--- src/rtl/audio_adc.sv ---
`default_nettype none
// +--------------------------------------------------------------------------+
// | Module      : audio_adc                                                  |
// | Description : Delta-sigma audio ADC back end. An external comparator and |
// |               RC integrator form the 1-bit modulator. This block         |
// |               synchronizes the comparator bit, returns it as feedback    |
// |               and decimates the bitstream with a 2nd-order CIC (sinc2)   |
// |               filter into unsigned WIDTH-bit samples. Samples are        |
// |               offered on a valid/ready handshake with a sticky overrun   |
// |               flag.                                                      |
// |                                                                          |
// | Ports       : clk             - single clock, rising edge                |
// |               reset_i         - asynchronous active-high reset           |
// |               enable_i        - conversion enable                        |
// |               cmp_i           - comparator output (async to clk)         |
// |               fb_o            - 1-bit feedback to the RC integrator      |
// |               sample_o        - decimated unsigned sample                |
// |               sample_valid_o  - sample_o holds an unconsumed sample      |
// |               sample_ready_i  - consumer accepts the sample              |
// |               overrun_o       - sticky: a sample was overwritten         |
// |               clear_overrun_i - synchronous clear of overrun_o           |
// |                                                                          |
// | Revision    : 1.0 - initial release                                      |
// +--------------------------------------------------------------------------+
module audio_adc #(
  parameter int WIDTH      = 8,
  parameter int DECIM_LOG2 = 8
) (
  input  logic             clk,
  input  logic             reset_i,
  input  logic             enable_i,
  input  logic             cmp_i,
  output logic             fb_o,
  output logic [WIDTH-1:0] sample_o,
  output logic             sample_valid_o,
  input  logic             sample_ready_i,
  output logic             overrun_o,
  input  logic             clear_overrun_i
);

  // Integrator / comb width. The sinc2 output spans 0..R^2, which needs
  // 2*DECIM_LOG2+1 bits; modulo arithmetic in the integrators is exact as
  // long as the combs use the same width.
  localparam int IW    = 2 * DECIM_LOG2 + 1;
  // Number of comb LSBs below the selected output field.
  localparam int SHIFT = 2 * DECIM_LOG2 - WIDTH;

  localparam logic [DECIM_LOG2-1:0] CNT_MAX   = {DECIM_LOG2{1'b1}};
  // Warm-up: two comb outputs are discarded, the third wrap loads a sample.
  localparam logic [1:0]            WARM_DONE = 2'd2;

  // --------------------------------------------------------------------
  // State
  // --------------------------------------------------------------------
  logic                  sync1_q,     sync1_d;
  logic                  sync2_q,     sync2_d;
  logic                  fb_q,        fb_d;
  logic [IW-1:0]         int1_q,      int1_d;
  logic [IW-1:0]         int2_q,      int2_d;
  logic [DECIM_LOG2-1:0] cnt_q,       cnt_d;
  logic [IW-1:0]         dly1_q,      dly1_d;
  logic [IW-1:0]         dly2_q,      dly2_d;
  logic [IW-1:0]         comb_q,      comb_d;
  logic [1:0]            warm_q,      warm_d;
  logic                  load_pend_q, load_pend_d;
  logic [WIDTH-1:0]      sample_q,    sample_d;
  logic                  valid_q,     valid_d;
  logic                  overrun_q,   overrun_d;

  // --------------------------------------------------------------------
  // Combinational helpers
  // --------------------------------------------------------------------
  logic             w_bit;
  logic             w_wrap;
  logic             w_load;
  logic             w_overwrite;
  logic [IW-1:0]    w_c1;
  logic [IW-1:0]    w_c2;
  logic [WIDTH-1:0] w_result;

  // Modulator bit is the output of the second synchronizer flop.
  assign w_bit  = sync2_q;
  assign w_wrap = enable_i && (cnt_q == CNT_MAX);

  // Comb stages evaluated against the previous decimated-rate values.
  assign w_c1 = int2_q - dly1_q;
  assign w_c2 = w_c1 - dly2_q;

  // A pending load is dropped if enable falls on the edge it would occur.
  assign w_load      = enable_i && load_pend_q;
  assign w_overwrite = w_load && valid_q && !sample_ready_i;

  // Full-scale input gives exactly R^2, whose only set bit is the MSB;
  // clamp it to all ones instead of wrapping to zero.
  always_comb begin
    w_result = comb_q[2*DECIM_LOG2-1 -: WIDTH];
    if (comb_q[2*DECIM_LOG2]) begin
      w_result = {WIDTH{1'b1}};
    end
  end

  // Comb LSBs below the output field only matter through the subtraction
  // borrows, so they are never read directly.
  generate
    if (SHIFT > 0) begin : g_comb_lsb_sink
      logic unused_comb_lsbs;
      assign unused_comb_lsbs = ^comb_q[SHIFT-1:0];
    end
  endgenerate

  // --------------------------------------------------------------------
  // Next-state logic
  // --------------------------------------------------------------------
  always_comb begin
    // Synchronizer and feedback run regardless of enable.
    sync1_d     = cmp_i;
    sync2_d     = sync1_q;
    fb_d        = sync2_q;

    int1_d      = int1_q;
    int2_d      = int2_q;
    cnt_d       = cnt_q;
    dly1_d      = dly1_q;
    dly2_d      = dly2_q;
    comb_d      = comb_q;
    warm_d      = warm_q;
    load_pend_d = 1'b0;
    sample_d    = sample_q;
    valid_d     = valid_q;

    if (!enable_i) begin
      // Disabled: flush the filter and warm-up so the next enable starts
      // from a clean state; the last sample stays visible on sample_o.
      int1_d  = '0;
      int2_d  = '0;
      cnt_d   = '0;
      dly1_d  = '0;
      dly2_d  = '0;
      comb_d  = '0;
      warm_d  = '0;
      valid_d = 1'b0;
    end else begin
      int1_d = int1_q + {{(IW-1){1'b0}}, w_bit};
      int2_d = int2_q + int1_q;
      // Natural DECIM_LOG2-bit wrap gives R-1 -> 0.
      cnt_d  = cnt_q + 1'b1;

      if (w_wrap) begin
        dly1_d = int2_q;
        dly2_d = w_c1;
        comb_d = w_c2;
        if (warm_q == WARM_DONE) begin
          load_pend_d = 1'b1;
        end else begin
          warm_d = warm_q + 2'd1;
        end
      end

      if (w_load) begin
        sample_d = w_result;
        valid_d  = 1'b1;
      end else if (valid_q && sample_ready_i) begin
        valid_d  = 1'b0;
      end
    end

    // Sticky overrun: an overwrite of an unaccepted sample beats a clear.
    overrun_d = overrun_q;
    if (w_overwrite) begin
      overrun_d = 1'b1;
    end else if (clear_overrun_i) begin
      overrun_d = 1'b0;
    end
  end

  // --------------------------------------------------------------------
  // Registers
  // --------------------------------------------------------------------
  always_ff @(posedge clk or posedge reset_i) begin
    if (reset_i) begin
      sync1_q     <= 1'b0;
      sync2_q     <= 1'b0;
      fb_q        <= 1'b0;
      int1_q      <= '0;
      int2_q      <= '0;
      cnt_q       <= '0;
      dly1_q      <= '0;
      dly2_q      <= '0;
      comb_q      <= '0;
      warm_q      <= '0;
      load_pend_q <= 1'b0;
      sample_q    <= '0;
      valid_q     <= 1'b0;
      overrun_q   <= 1'b0;
    end else begin
      sync1_q     <= sync1_d;
      sync2_q     <= sync2_d;
      fb_q        <= fb_d;
      int1_q      <= int1_d;
      int2_q      <= int2_d;
      cnt_q       <= cnt_d;
      dly1_q      <= dly1_d;
      dly2_q      <= dly2_d;
      comb_q      <= comb_d;
      warm_q      <= warm_d;
      load_pend_q <= load_pend_d;
      sample_q    <= sample_d;
      valid_q     <= valid_d;
      overrun_q   <= overrun_d;
    end
  end

  // All outputs come straight from flops; valid has no path from ready.
  assign fb_o           = fb_q;
  assign sample_o       = sample_q;
  assign sample_valid_o = valid_q;
  assign overrun_o      = overrun_q;

endmodule
`default_nettype wire

--- config.mk ---
export PLATFORM = asap7
export DESIGN_NAME = audio_adc
export DESIGN_NICKNAME = d
export VERILOG_FILES = /design/src/rtl/audio_adc.sv
export SDC_FILE = /design/constraint.sdc
export NUM_CORES = 1
export LEC_CHECK = 0
export BUFFER_PORTS_ARGS = -buffer_cell BUFx2_ASAP7_75t_R
export CORE_ASPECT_RATIO = 0.75
export CORE_MARGIN = 1.2
export CORE_UTILIZATION = 63
export CORNER = TC
export DETAILED_ROUTE_END_ITERATION = 10
export PLACE_DENSITY = 0.86
export SYNTH_ARGS = -nofsm -noshare
export SYNTH_HDL_FRONTEND = slang
export SYNTH_SLANG_ARGS = --single-unit
--- constraint.sdc ---
# times in ps, capacitances in fF
create_clock -name clk -period 760 [get_ports clk]
set_clock_uncertainty 20 [all_clocks]
set_input_delay 76 -clock clk [delete_from_list [all_inputs] [get_ports clk]]
set_output_delay 76 -clock clk [all_outputs]
set_load 1 [all_outputs]
**Word-level counts from Yosys, hierarchy flattened**

Index checks and enable logic that the tools add are counted.

- Register bits after elaboration: 109
- Bits of input ports: 6
- Output and inout port bits: 11

- $add $sub $neg: 6
- Equality and inequality tests: 5
- Mux-type cells: 21
- Reduce and logical (&&, ||, !) cells: 9

Operators by type and width:

| cell | number |
|---|---|
| $mux W17 | 8 |
| $sub A17 B17 Y17 | 2 |
| $add A17 B1 Y17 | 1 |
| $add A17 B17 Y17 | 1 |
| $mux W8 | 2 |
| $add A8 B1 Y8 const B | 1 |
| $eq A8 B8 Y1 const B | 1 |
| $mux W1 | 8 |
| $mux W2 | 3 |
| $logic_and A1 B1 Y1 | 5 |
| $reduce_and A2 Y1 | 2 |
| $ne A3 B1 Y1 const B | 1 |
| $add A2 B1 Y2 const B | 1 |
| $eq A2 B2 Y1 const B | 1 |
| $ne A2 B1 Y1 const B | 1 |
| $ne A2 B2 Y1 const B | 1 |
| $reduce_bool A2 Y1 | 1 |
| $logic_not A1 Y1 | 1 |

**Longest topological paths before layout**

Gate-level depths: netlist (run 1).

- Word-level depth: 4
- Depth in mapped cells: 15
- Mapped depth without buffers: 15

**Worst setup path after synthesis (run 1)**

No wires, ideal clock.

- Path kind: register to register
- Start: reg int2_q[0]
- End: reg comb_q[16]
- Library setup time: 8.7 ps
- Arrival: 523.9 ps
- Data required time: 731.3 ps
- Path slack: 207.4 ps
- Stages on the path, launching flop included: 16
- Path buffers: 1
- Cell sequence: DFFASRHQNx1 -> BUFx3 -> AND2x2 -> FAx1 -> AO21x1 -> OA22x2 -> MAJx2 -> AO33x2 -> MAJx2 -> MAJx2 -> MAJx2 -> AO221x1 -> AO21x1 -> AO31x2 -> AO221x1 -> AO32x1

- Longest elaborated chain between the ends: 4

Ends and longest elaborated chain:

| what | line | RTL |
|---|---|---|
| start, declared | 59 | `logic [IW-1:0] int2_q, int2_d;` |
| start signal, assigned | 200 | `int2_q <= int2_d;` |
| $sub A17 B17 Y17 | 86 | `assign w_c1 = int2_q - dly1_q;` |
| $sub A17 B17 Y17 | 87 | `assign w_c2 = w_c1 - dly2_q;` |
| $mux W17 | 148 | `if (w_wrap) begin` |
| $mux W17 | 131 | `if (!enable_i) begin` |
| end signal, assigned | 204 | `comb_q <= comb_d;` |
| end, declared | 63 | `logic [IW-1:0] comb_q, comb_d;` |

No other way between the ends. The select of a mux whose other input is x is not followed.
A chain may end at the register's enable or synchronous reset.

**Final worst setup path (run 1)**

Same ends and word-level chain as after synthesis.

==> key figures, run 1 <==
Status
  – Status: finished, final reports clean

Detailed routing
  – Number of routed nets with antenna violations: 0
  – Drt wl/cell: 1.854 um
  – Via density: 7.535
  – 1st-pass router iterations: 3
  – Initial drt markers: 199
  – DRC Markers: 0
  – Total Wirelength: 1.628 mm
  – Via Count: 6616

Clock tree
  – Worst skew pair latency: 67 ps
  – Clk sinks: 101
  – CTS tree: built
  – TritonCTS Buffers: 9
  – H-tree lvl count: 3
  – Clock Pin Slew Worst Setup and Hold Paths: 30 ps
  – Max clock buf depth: 2
  – CTS Root Cell: BUFx4

Synthesis
  – Post-Syn Area: 101.3 um2
  – Synth cell types: 46
  – Yosys top cell area share: 0.3780
  – Top-count cell post-synth: DFFASRHQNx1
  – Synth area leader: DFFASRHQNx1
  – Sequential area share after synthesis: 0.3780
  – Top post-synthesis cells by count: DFFASRHQNx1 (101), INVx1 (72), AND2x2 (53)
  – Synth top area cells: DFFASRHQNx1 (38%), XNOR2x2 (6.3%), AND2x2 (4.6%)
  – Post-synth ARST share: 1.000
  – Syn. warnings: 1
  – Mean post-synth cell area: 0.1447 um2
  – FF+latch count, synth: 101
  – Predominant post-synthesis flop cell: DFFASRHQNx1
  – Cells after synthesis: 700

Floorplanning
  – Die span in x: ~17 um
  – I/O Pins: 17
  – Die height: 13.38 um
  – Area of the core: 157.5 um2
  – Initial Utilization: 0.6432
  – Die footprint: 228.0 um2
  – # rows: 40

STA
  – Min Tclk post-route: approximately 600 ps
  – Fin. Hold Viols: 0
  – Worst setup margin: 160.2 ps
  – RSZ-0062 raised after global routing: false
  – # setup viols final: 0
  – Final hold slack: 8.658 ps
  – Final max-slew violation count: 0
  – Worst Tran Pin Value: approximately 180 ps
  – Setup tns final: 0 ps
  – Max_slew headroom: 0.4275
  – Fmax: 1667 MHz
  – Tcrit/Tclk final: 0.7892

Power
  – Worst vdd ir: 1.097 mV
  – Total design power: 210.9 uW
  – Switching Fraction: 0.3248
  – P_leak: between 90 and 100 nW
  – Clk pwr share: 0.461
  – Part of the power in registers: 0.450
  – Power density cells: 1946 nW/um2
  – Comb pwr share: 0.089
  – Int Pwr: ~140 uW
  – Sw power: 68.50 uW

Final layout
  – Fill cell count: 777
  – Fin nets: 801
  – Share of cells above drive strength 1: 0.3271
  – Fin util: 0.6882
  – N_diodes: 0
  – Area delta synth->final: 6.996%

Placed design
  – IO buf count: 16
  – Gpl congestion: roughly 0.57
  – Setup WS pre-CTS: 168.9 ps
  – DP Wirelength: around 1.2 mm

Global routing
  – Top Usage Layer GRT: M2
  – GRT Overall Usage: 0.08950
  – First-pass GRT wire length: 2.754 mm
  – Vias in the first global route: 6026
  – Grt M2 use: 0.2135
  – M4 Track Usage GR: 0.02173
  – Global-route M3 utilization: 0.1853
  – GR Overflow Total: 0
  – Largest net degree at the start of global routing: 53

Setup path
  – Worst path required time: approximately 800 ps
  – Critical Path Sink Type: flop
  – Kind of critical path: reg2reg
  – Worst Path Max Fanout: 7
  – R2R depth: 14
  – CP arrival: 642 ps
  – Type of origin of the critical path: flop

Hold path
  – Min-delay worst type: in2reg
  – WHS Path Cells: 3

Flow run
  – # Max-Cap Violations: 0
[flip-flops by register name, indices dropped and copies added, names as in the netlist, 2 cells and up]
signal,flops
dly1_q,17
dly2_q,17
int1_q,17
int2_q,17
comb_q,9
cnt_q,8
sample_o,8
warm_q,2
[metrics by stage]
stage                     area [um2]  cells
final                          108.4    878
after global routing           108.4    878
after CTS                      108.3    877
after detailed placement       106.2    860
after global placement         106.2    860
after floorplan                105.7    800
[cell type report]
class	instances	area [um2]	area share
Inverter	75	3.383	0.03121
Multi-Input combinational cell	486	56.57	0.5220
Tie cell	101	4.418	0.04076
Timing Repair Buffer	19	1.400	0.01292
Clock buffer	13	1.706	0.01574
Clock inverter	3	0.2770	0.002556
Tap cell	80	2.333	0.02153
Sequential cell	101	38.29	0.3533
[worst max-delay path, stage by stage (launching register included)]
cell and delay [ps]:
DFFASRHQNx1 89, AND2x2 36, FAx1 78, AO21x1 33
OA22x2 27, MAJx2 27, AO33x2 39, MAJx2 29
MAJx2 28, MAJx2 30, AO221x1 37, AO21x1 34
AO31x2 23, AO221x1 30, AO32x1 31
[path summary, 6_finish.rpt]
kind / to / slack [ps] / startpoint
hold / removal: overrun_o / 9 / clear_overrun_i
max in group asynchronous: dly1_q[7] / 564 / reset_i
hold reg to reg: fb_d / 25 / sync1_q
setup reg to reg: comb_q[16] / 160 / int2_q[0]
setup / recovery: comb_q[16] / 160 / int2_q[0]
min in group asynchronous: dly1_q[16] / 18 / reset_i
[cell usage in the layout (no fill, tap or decap), types with 5 or more instances in the layout]
cell / Yosys / final
AND2x2: 53 / 53
AND3x1: 45 / 45
AND4x1: 5 / 5
AO21x1: 23 / 23
AO221x1: 6 / 6
AO22x1: 34 / 34
AO32x1: 8 / 8
AOI21x1: 14 / 14
BUFx2: 28 / 18
BUFx4: 0 / 9
DFFASRHQNx1: 101 / 101
INVx1: 72 / 71
MAJx2: 25 / 25
NAND2x1: 50 / 50
NOR2x1: 11 / 11
OA211x2: 15 / 15
OA21x2: 12 / 12
OA22x2: 6 / 6
OAI21x1: 9 / 9
OAI22x1: 13 / 13
OR2x2: 26 / 26
OR3x1: 26 / 26
TIEHIx1: 1 / 101
XNOR2x1: 8 / 8
XNOR2x2: 40 / 40
XOR2x2: 26 / 26
[metal layers]
layer	vias up	wire, um
M7	-	0
M6	0	0
M5	0	24
M4	30	126
M3	374	848
M2	3738	629
M1	2474	-
[cell families after synthesis]
kind of cell	Yosys count	share of synthesized area
simple gates	223	0.1961
flops	101	0.3780
buf+inv	112	0.06305
other cells	1	0.0004318
fa+ha+maj	27	0.03642
compound gates	162	0.2077
xor+xnor	74	0.1183
[power groups by stage]
stage | sequential (mW) | clock (mW) | combinational (mW)
finish | 0.0948 | 0.0972 | 0.0189
floorplan | 0.0968 | 0 | 0.0184
detailed placement | 0.0981 | 0 | 0.0184
CTS | 0.0948 | 0.0981 | 0.0185
global placement | 0.0979 | 0 | 0.0181
global route | 0.0949 | 0.103 | 0.0200
[what timing repair did]
action,in CTS,in global routing
resized for setup,0,0
hold buffers,1,1
endpoints found under the hold margin,1,1
setup buffers,0,0
Note: power is estimated with default switching activity, not from simulation.
==> run 2, diff against run 1 <==
==> constraint.sdc (replaced) <==
# times in ps, capacitances in fF
create_clock -name clk -period 590 [get_ports clk]
set_clock_uncertainty 20 [all_clocks]
set_input_delay 59 -clock clk [delete_from_list [all_inputs] [get_ports clk]]
set_output_delay 59 -clock clk [all_outputs]
set_load 1 [all_outputs]
==> key figures, run 2 (same netlist as run 1, synthesis figures left out) <==
Detailed routing
  – Total Wirelength: 1.575 mm (-3.3%)
  – 1st-pass router iterations: 4 (+1)
  – Via Count: 6517 (-1.5%)
  – Drt wl/cell: 1.774 um (-4.3%)
  – Routed wl M3: 805 um (-5.1%)
  – DRC Markers: 0 (unchanged)
  – Via density: 7.339 (-2.6%)
  – Number of routed nets with antenna violations: 0 (unchanged)
  – M4 wire len: 129 um (+2.4%)
  – Initial drt markers: 228 (+15%)
  – M2 wire length: 616 um (-2.1%)

Hold path
  – Worst min-delay path startpoint: sample_ready_i
  – WHS Endpoint: sample_valid_o
  – Min-delay worst type: in2reg
  – WHS Path Cells: 4 (+1)

STA
  – Fin. Hold Viols: 0 (unchanged)
  – RSZ-0062 raised after global routing: false
  – Max_slew headroom: 0.3030 (-0.1245)
  – Tcrit/Tclk final: 0.9671 (+0.1779)
  – Setup tns final: 0 ps (unchanged)
  – Min Tclk post-route: 570.6 ps (-29.22 ps)
  – Worst Tran Pin Value: 223.0 ps (+39.84 ps)
  – Final max-slew violation count: 0 (unchanged)
  – # setup viols final: 0 (unchanged)
  – Fmax: 1753 MHz (+5.1%)

Final layout
  – Share of cells above drive strength 1: 0.3354 (+0.008328)
  – Design area: 109.0 um2 (+0.55%)
  – N_diodes: 0 (unchanged)
  – Non-Filler Instances: 888 (+1.1%)
  – Fin util: 0.6920 (+0.003796)
  – Commonest non-fill, non-tap cells in the layout: DFFASRHQNx1 (101), TIEHIx1 (101), INVx1 (71)
  – Area delta synth->final: 7.586%
  – Fin nets: 811 (+1.2%)

Global routing
  – First-pass GRT wire length: 2.686 mm (-2.5%)
  – Vias in the first global route: 5947 (-1.3%)
  – GRT Overall Usage: 0.08746 (-0.002041)
  – Largest net degree at the start of global routing: 76 (+43%)
  – GR Overflow Total: 0 (unchanged)

Setup path
  – Largest delay contributor family on the critical path: compound AO/OA/AOI/OAI gates
  – R2R depth: 15 (+1)
  – Cells along the critical path: INVx1, AND2x2, FAx1, AO21x1, OA22x2, MAJx2, AO33x2, MAJx2, MAJx2, MAJx2, AO221x1, AO21x1, AO31x2, AO221x1, AO32x1
  – Critical path's slowest cell: DFFASRHQNx1
  – Reg2Reg Setup Slack: 19 ps (-141 ps)
  – Type of origin of the critical path: flop
  – Kind of critical path: reg2reg
  – Worst reg2reg path startpoint: dly1_q[0]
  – R2R Path End: comb_q[16]
  – Worst path most repeated cell: MAJx2
  – Crit path buf inv count: 1 (+1)
  – CP arrival: 614 ps (-28 ps)
  – Crit-path max cell delay: 70 ps (-19 ps)
  – Critical Path Sink Type: flop
  – Worst Path Max Fanout: 3 (-4)
  – Worst path required time: 634 ps (-169 ps)

Clock tree
  – CTS Root Cell: BUFx4
  – TritonCTS Buffers: 9 (unchanged)
  – Worst skew pair latency: 69 ps (about the same)
  – CTS resizes: 0 (unchanged)
  – Max clock buf depth: 2 (unchanged)
  – CTS tree: built
  – Clock Pin Slew Worst Setup and Hold Paths: 30 ps (about the same)
  – H-tree lvl count: 3 (unchanged)
  – Clk sinks: 101 (unchanged)

Placed design
  – Gpl congestion: 0.5820 (+2.2%)
  – Cell Count Post-Placement: 864 (+0.47%)
  – DP Area: 106.6 um2 (+0.33%)
  – IO buf count: 16 (unchanged)
  – DP Wirelength: 1.161 mm (-2.6%)

Floorplanning
  – Die span in x: 17.04 um (unchanged)
  – Die height: 13.38 um (unchanged)
  – Die footprint: 228.0 um2 (unchanged)
  – Area of the core: 157.5 um2 (unchanged)
  – Initial Utilization: 0.6432 (unchanged)
  – # rows: 40 (unchanged)
  – I/O Pins: 17 (unchanged)

Power
  – Comb pwr share: 0.105 (+0.016)
  – Power density cells: 2331 nW/um2 (+20%)
  – Sw power: 91.50 uW (+34%)
  – Clk pwr share: 0.418 (-0.043)
  – P_leak: 94.04 nW (+0.77%)
  – Int Pwr: 162.5 uW (+14%)
  – Part of the power in registers: 0.477 (+0.027)
  – Total design power: 254.1 uW (+20%)
  – Switching Fraction: 0.3602 (+0.03540)
  – Worst vdd ir: 1.258 mV (+15%)

Flow run
  – # Max-Cap Violations: 0 (unchanged)

Status
  – Status: finished, final reports clean
-- run 2: cell count changes in the layout (fill, tap and decap cells not counted), sizes merged --
| cell | previous run | this run |
|---|---|---|
| BUF | 32 | 39 |
| INV | 78 | 80 |
| CKINVDC | 0 | 1 |
-- run 2: cell type report --
class                   instances  area, um2
multi-input cells             486      56.57
fillers                       739      48.49
flip-flops and latches        101      38.29
tie cells                     101      4.418
inverters                      75      3.383
well taps                      80      2.333
repair buffers                 29      2.216
clock buffers                  10     0.9914
clock inverters                 6     0.7727
-- run 2: per-stage QoR --
| stage | setup WS [ps] | hold slack, ps |
|---|---|---|
| 3_3_place_gp | 25.26 | 27.24 |
| 2_1_floorplan | 37.37 | 26.63 |
| 5_1_grt | 7.381 | 10.64 |
| 6_report | 19.40 | 15.09 |
| 4_1_cts | 6.240 | 13.25 |
| 3_5_place_dp | 13.11 | 27.29 |
-- run 2: how the worst max path moves through the flow --
stage / startpoint / endpoint / slack (ps) / cells past startpoint
after CTS: dly1_q[0] / comb_q[16] / 6 / 15
after floorplan: int2_q[0] / comb_q[16] / 37 / 15
after global placement: dly1_q[0] / comb_q[16] / 25 / 15
after detailed placement: dly1_q[0] / comb_q[16] / 13 / 15
final: dly1_q[0] / comb_q[16] / 19 / 15
after global routing: dly1_q[0] / comb_q[16] / 7 / 15
-- run 2: power groups by stage --
stage                     Combinational (mW)  Clock (mW)  Sequential [mW]
after floorplan                       0.0237           0            0.125
after global placement                0.0249           0            0.125
after detailed placement              0.0254           0            0.125
after CTS                             0.0260       0.108            0.121
after global routing                  0.0284       0.114            0.121
final                                 0.0266       0.106            0.121
-- run 2: per-layer routing --
metal,track usage,vias to the layer above,share of wire
M7,0,-,0
M6,0,0,0
M5,0.01710,0,0.014
M4,0.02104,22,0.082
M3,0.1786,336,0.51
M2,0.2113,3664,0.39
M1,-,2495,-
-- run 2: timing repair --
action	in CTS	in global routing
setup buffers	0	2
hold endpoints to repair	3	0
hold buffers	6	0
setup endpoints to repair	0	2
-- run 2: worst reg2reg max path: stages, from the launching register on --
cell	delay, ps
DFFASRHQNx1	70
INVx1	19
AND2x2	27
FAx1	63
AO21x1	30
OA22x2	27
MAJx2	28
AO33x2	39
MAJx2	29
MAJx2	28
MAJx2	30
AO221x1	37
AO21x1	34
AO31x2	24
AO221x1	31
AO32x1	32
==> run 3, diff against run 2 <==
--- a/config.mk
+++ b/config.mk
@@ -12,6 +12,7 @@
 export CORNER = TC
 export DETAILED_ROUTE_END_ITERATION = 10
 export PLACE_DENSITY = 0.86
+export SLEW_MARGIN = 20
 export SYNTH_ARGS = -nofsm -noshare
 export SYNTH_HDL_FRONTEND = slang
 export SYNTH_SLANG_ARGS = --single-unit
==> constraint.sdc (replaced) <==
# times in ps, capacitances in fF
create_clock -name clk -period 590 [get_ports clk]
set_clock_uncertainty 20 [all_clocks]
set_input_delay 0 -clock clk [delete_from_list [all_inputs] [get_ports clk]]
set_output_delay 0 -clock clk [all_outputs]
set_load 1 [all_outputs]
==> key figures, run 3 (same netlist as run 1, synthesis figures left out) <==
Global routing
  – Largest net degree at the start of global routing: 66 (-13%)
  – M4 Track Usage GR: 0.02086 (-0.0001739)
  – Grt M2 use: 0.2104 (-0.0009493)
  – GRT Overall Usage: 0.08682 (-0.0006434)
  – Vias in the first global route: 5969 (+0.37%)
  – GR Overflow Total: 0 (unchanged)
  – First-pass GRT wire length: 2.678 mm (-0.30%)
  – Top Usage Layer GRT: M2
  – Global-route M3 utilization: 0.1767 (-0.001869)

Power
  – Worst vdd ir: 1.389 mV (+10%)
  – Part of the power in registers: 0.474 (-0.003)
  – Comb pwr share: 0.111 (+0.006)
  – Switching Fraction: 0.3502 (-0.009951)
  – P_leak: 95.66 nW (+1.7%)
  – Power density cells: 2323 nW/um2 (-0.37%)
  – Sw power: 89.57 uW (-2.1%)
  – Int Pwr: 166.1 uW (+2.2%)
  – Total design power: 255.8 uW (+0.67%)
  – Clk pwr share: 0.416 (-0.002)

Clock tree
  – Max clock buf depth: 2 (unchanged)
  – Worst skew pair latency: 68 ps (about the same)
  – Clk sinks: 101 (unchanged)
  – CTS Root Cell: BUFx4
  – H-tree lvl count: 3 (unchanged)
  – CTS tree: built
  – TritonCTS Buffers: 9 (unchanged)
  – Clock Pin Slew Worst Setup and Hold Paths: 30 ps (about the same)

Final layout
  – Area delta synth->final: 8.709%
  – Fin nets: 828 (+2.1%)
  – Design area: 110.1 um2 (+1.0%)
  – Share of cells above drive strength 1: 0.3507 (+0.01533)
  – Fill cell count: 764 (+3.4%)
  – N_diodes: 0 (unchanged)
  – Commonest non-fill, non-tap cells in the layout: DFFASRHQNx1 (101), TIEHIx1 (101), INVx1 (71)

STA
  – Fin. Hold Viols: 0 (unchanged)
  – Tcrit/Tclk final: 0.9833 (+0.01618)
  – Final max-slew violation count: 0 (unchanged)
  – Final hold slack: 0.8584 ps (-14.23 ps)
  – Max_slew headroom: 0.4331 (+0.1301)
  – Min Tclk post-route: 580.2 ps (+9.546 ps)
  – # setup viols final: 0 (unchanged)
  – Fmax: 1724 MHz (-1.6%)
  – RSZ-0062 raised after global routing: true
  – Worst Tran Pin Value: 181.4 ps (-41.65 ps)

Setup path
  – Largest delay contributor family on the critical path: compound AO/OA/AOI/OAI gates
  – Worst path most repeated cell: MAJx2
  – Crit path buf inv count: 1 (unchanged)
  – Reg2Reg Setup Slack: 10 ps (-10 ps)
  – Type of origin of the critical path: flop
  – Kind of critical path: reg2reg
  – R2R Path End: comb_q[16]
  – Critical path's slowest cell: FAx1
  – Worst reg2reg path startpoint: dly1_q[0]
  – Worst Path Max Fanout: 3 (unchanged)
  – R2R depth: 15 (unchanged)
  – Crit-path max cell delay: 71 ps (+2 ps)
  – Cells along the critical path: INVx1, AND2x2, FAx1, AO21x1, OA22x2, MAJx2, AO33x2, MAJx2, MAJx2, MAJx2, AO221x1, AO21x2, AO31x2, AO221x1, AO32x1
  – Critical Path Sink Type: flop
  – CP arrival: 623 ps (+9 ps)
  – Worst path required time: 633 ps (about the same)

Floorplanning
  – Area of the core: 157.5 um2 (unchanged)
  – Initial Utilization: 0.6432 (unchanged)
  – Die footprint: 228.0 um2 (unchanged)
  – Die span in x: 17.04 um (unchanged)
  – I/O Pins: 17 (unchanged)
  – Die height: 13.38 um (unchanged)
  – # rows: 40 (unchanged)

Flow run
  – # Max-Cap Violations: 0 (unchanged)

Hold path
  – Worst min-delay path startpoint: enable_i
  – WHS Endpoint: cnt_q[2]
  – WHS Path Cells: 3 (-1)
  – Min-delay worst type: in2reg

Status
  – Status: finished, final reports clean

Detailed routing
  – Via density: 7.319 (-0.28%)
  – Initial drt markers: 161 (-29%)
  – Number of routed nets with antenna violations: 0 (unchanged)
  – Drt wl/cell: 1.757 um (-0.96%)
  – Total Wirelength: 1.588 mm (+0.83%)
  – DRC Markers: 0 (unchanged)
  – Via Count: 6616 (+1.5%)
  – 1st-pass router iterations: 4 (unchanged)

Placed design
  – DP Wirelength: 1.150 mm (-0.94%)
  – DP Area: 106.6 um2 (unchanged)
  – IO buf count: 16 (unchanged)
  – Gpl congestion: 0.5903 (+1.4%)
[run 3: cell type report]
class	count	area, um2	share of cell area
clock inverter	5	0.4374	0.003972
tie	101	4.418	0.04012
timing repair buffer	46	3.558	0.03231
clock buffer	10	1.094	0.009931
inverter	75	3.383	0.03072
sequential	101	38.29	0.3477
multi-input combinational	486	56.60	0.5140
tap	80	2.333	0.02119
[run 3: through the flow]
stage	util	TNS, ps	worst slack [ps]	std cells
5_1_grt	0.6993	-7.319	-4.972	904
3_3_place_gp	0.6769	0	25.11	864
4_1_cts	0.6980	0	4.194	902
3_5_place_dp	0.6769	0	11.56	864
6_report	0.6993	0	9.850	904
2_1_floorplan	-	0	37.37	800
[run 3: worst max-delay path by stage]
| stage | startpoint | endpoint | slack, ps | depth (start not counted) |
|---|---|---|---|---|
| 2_1_floorplan | int2_q[0] | comb_q[16] | 37 | 15 |
| 3_3_place_gp | dly1_q[0] | comb_q[16] | 25 | 15 |
| 3_5_place_dp | dly1_q[0] | comb_q[16] | 12 | 15 |
| 4_1_cts | dly1_q[0] | comb_q[16] | 4 | 15 |
| 5_1_grt | dly1_q[0] | comb_q[16] | -5 | 15 |
| 6_report | dly1_q[0] | comb_q[16] | 10 | 15 |
[run 3: worst reg2reg max path: stages, from the launching register on]
cell	delay, ps
DFFASRHQNx1	69
INVx1	19
AND2x2	27
FAx1	72
AO21x1	35
OA22x2	27
MAJx2	28
AO33x2	38
MAJx2	29
MAJx2	29
MAJx2	30
AO221x1	36
AO21x2	32
AO31x2	22
AO221x1	30
AO32x1	31
[run 3: routing by layer]
metal  up-vias  routed length (um)
M7           -                   0
M3         291                 806
M4          25                 107
M1        2530                   -
M6           0                   0
M5           0                  22
M2        3770                 651
[run 3: power groups by stage]
| stage | clock (mW) | combinational [mW] | sequential [mW] |
|---|---|---|---|
| final | 0.106 | 0.0283 | 0.121 |
| after global routing | 0.112 | 0.0300 | 0.121 |
| after CTS | 0.107 | 0.0280 | 0.121 |
| after detailed placement | 0 | 0.0255 | 0.125 |
| after global placement | 0 | 0.0249 | 0.125 |
| after floorplan | 0 | 0.0237 | 0.125 |
[run 3: timing repair]
action | 4_1_cts | 5_1_grt
endpoints found under the setup margin | 0 | 4
hold buffers | 23 | 0
endpoints found under the hold margin | 109 | 0
setup buffers | 0 | 2
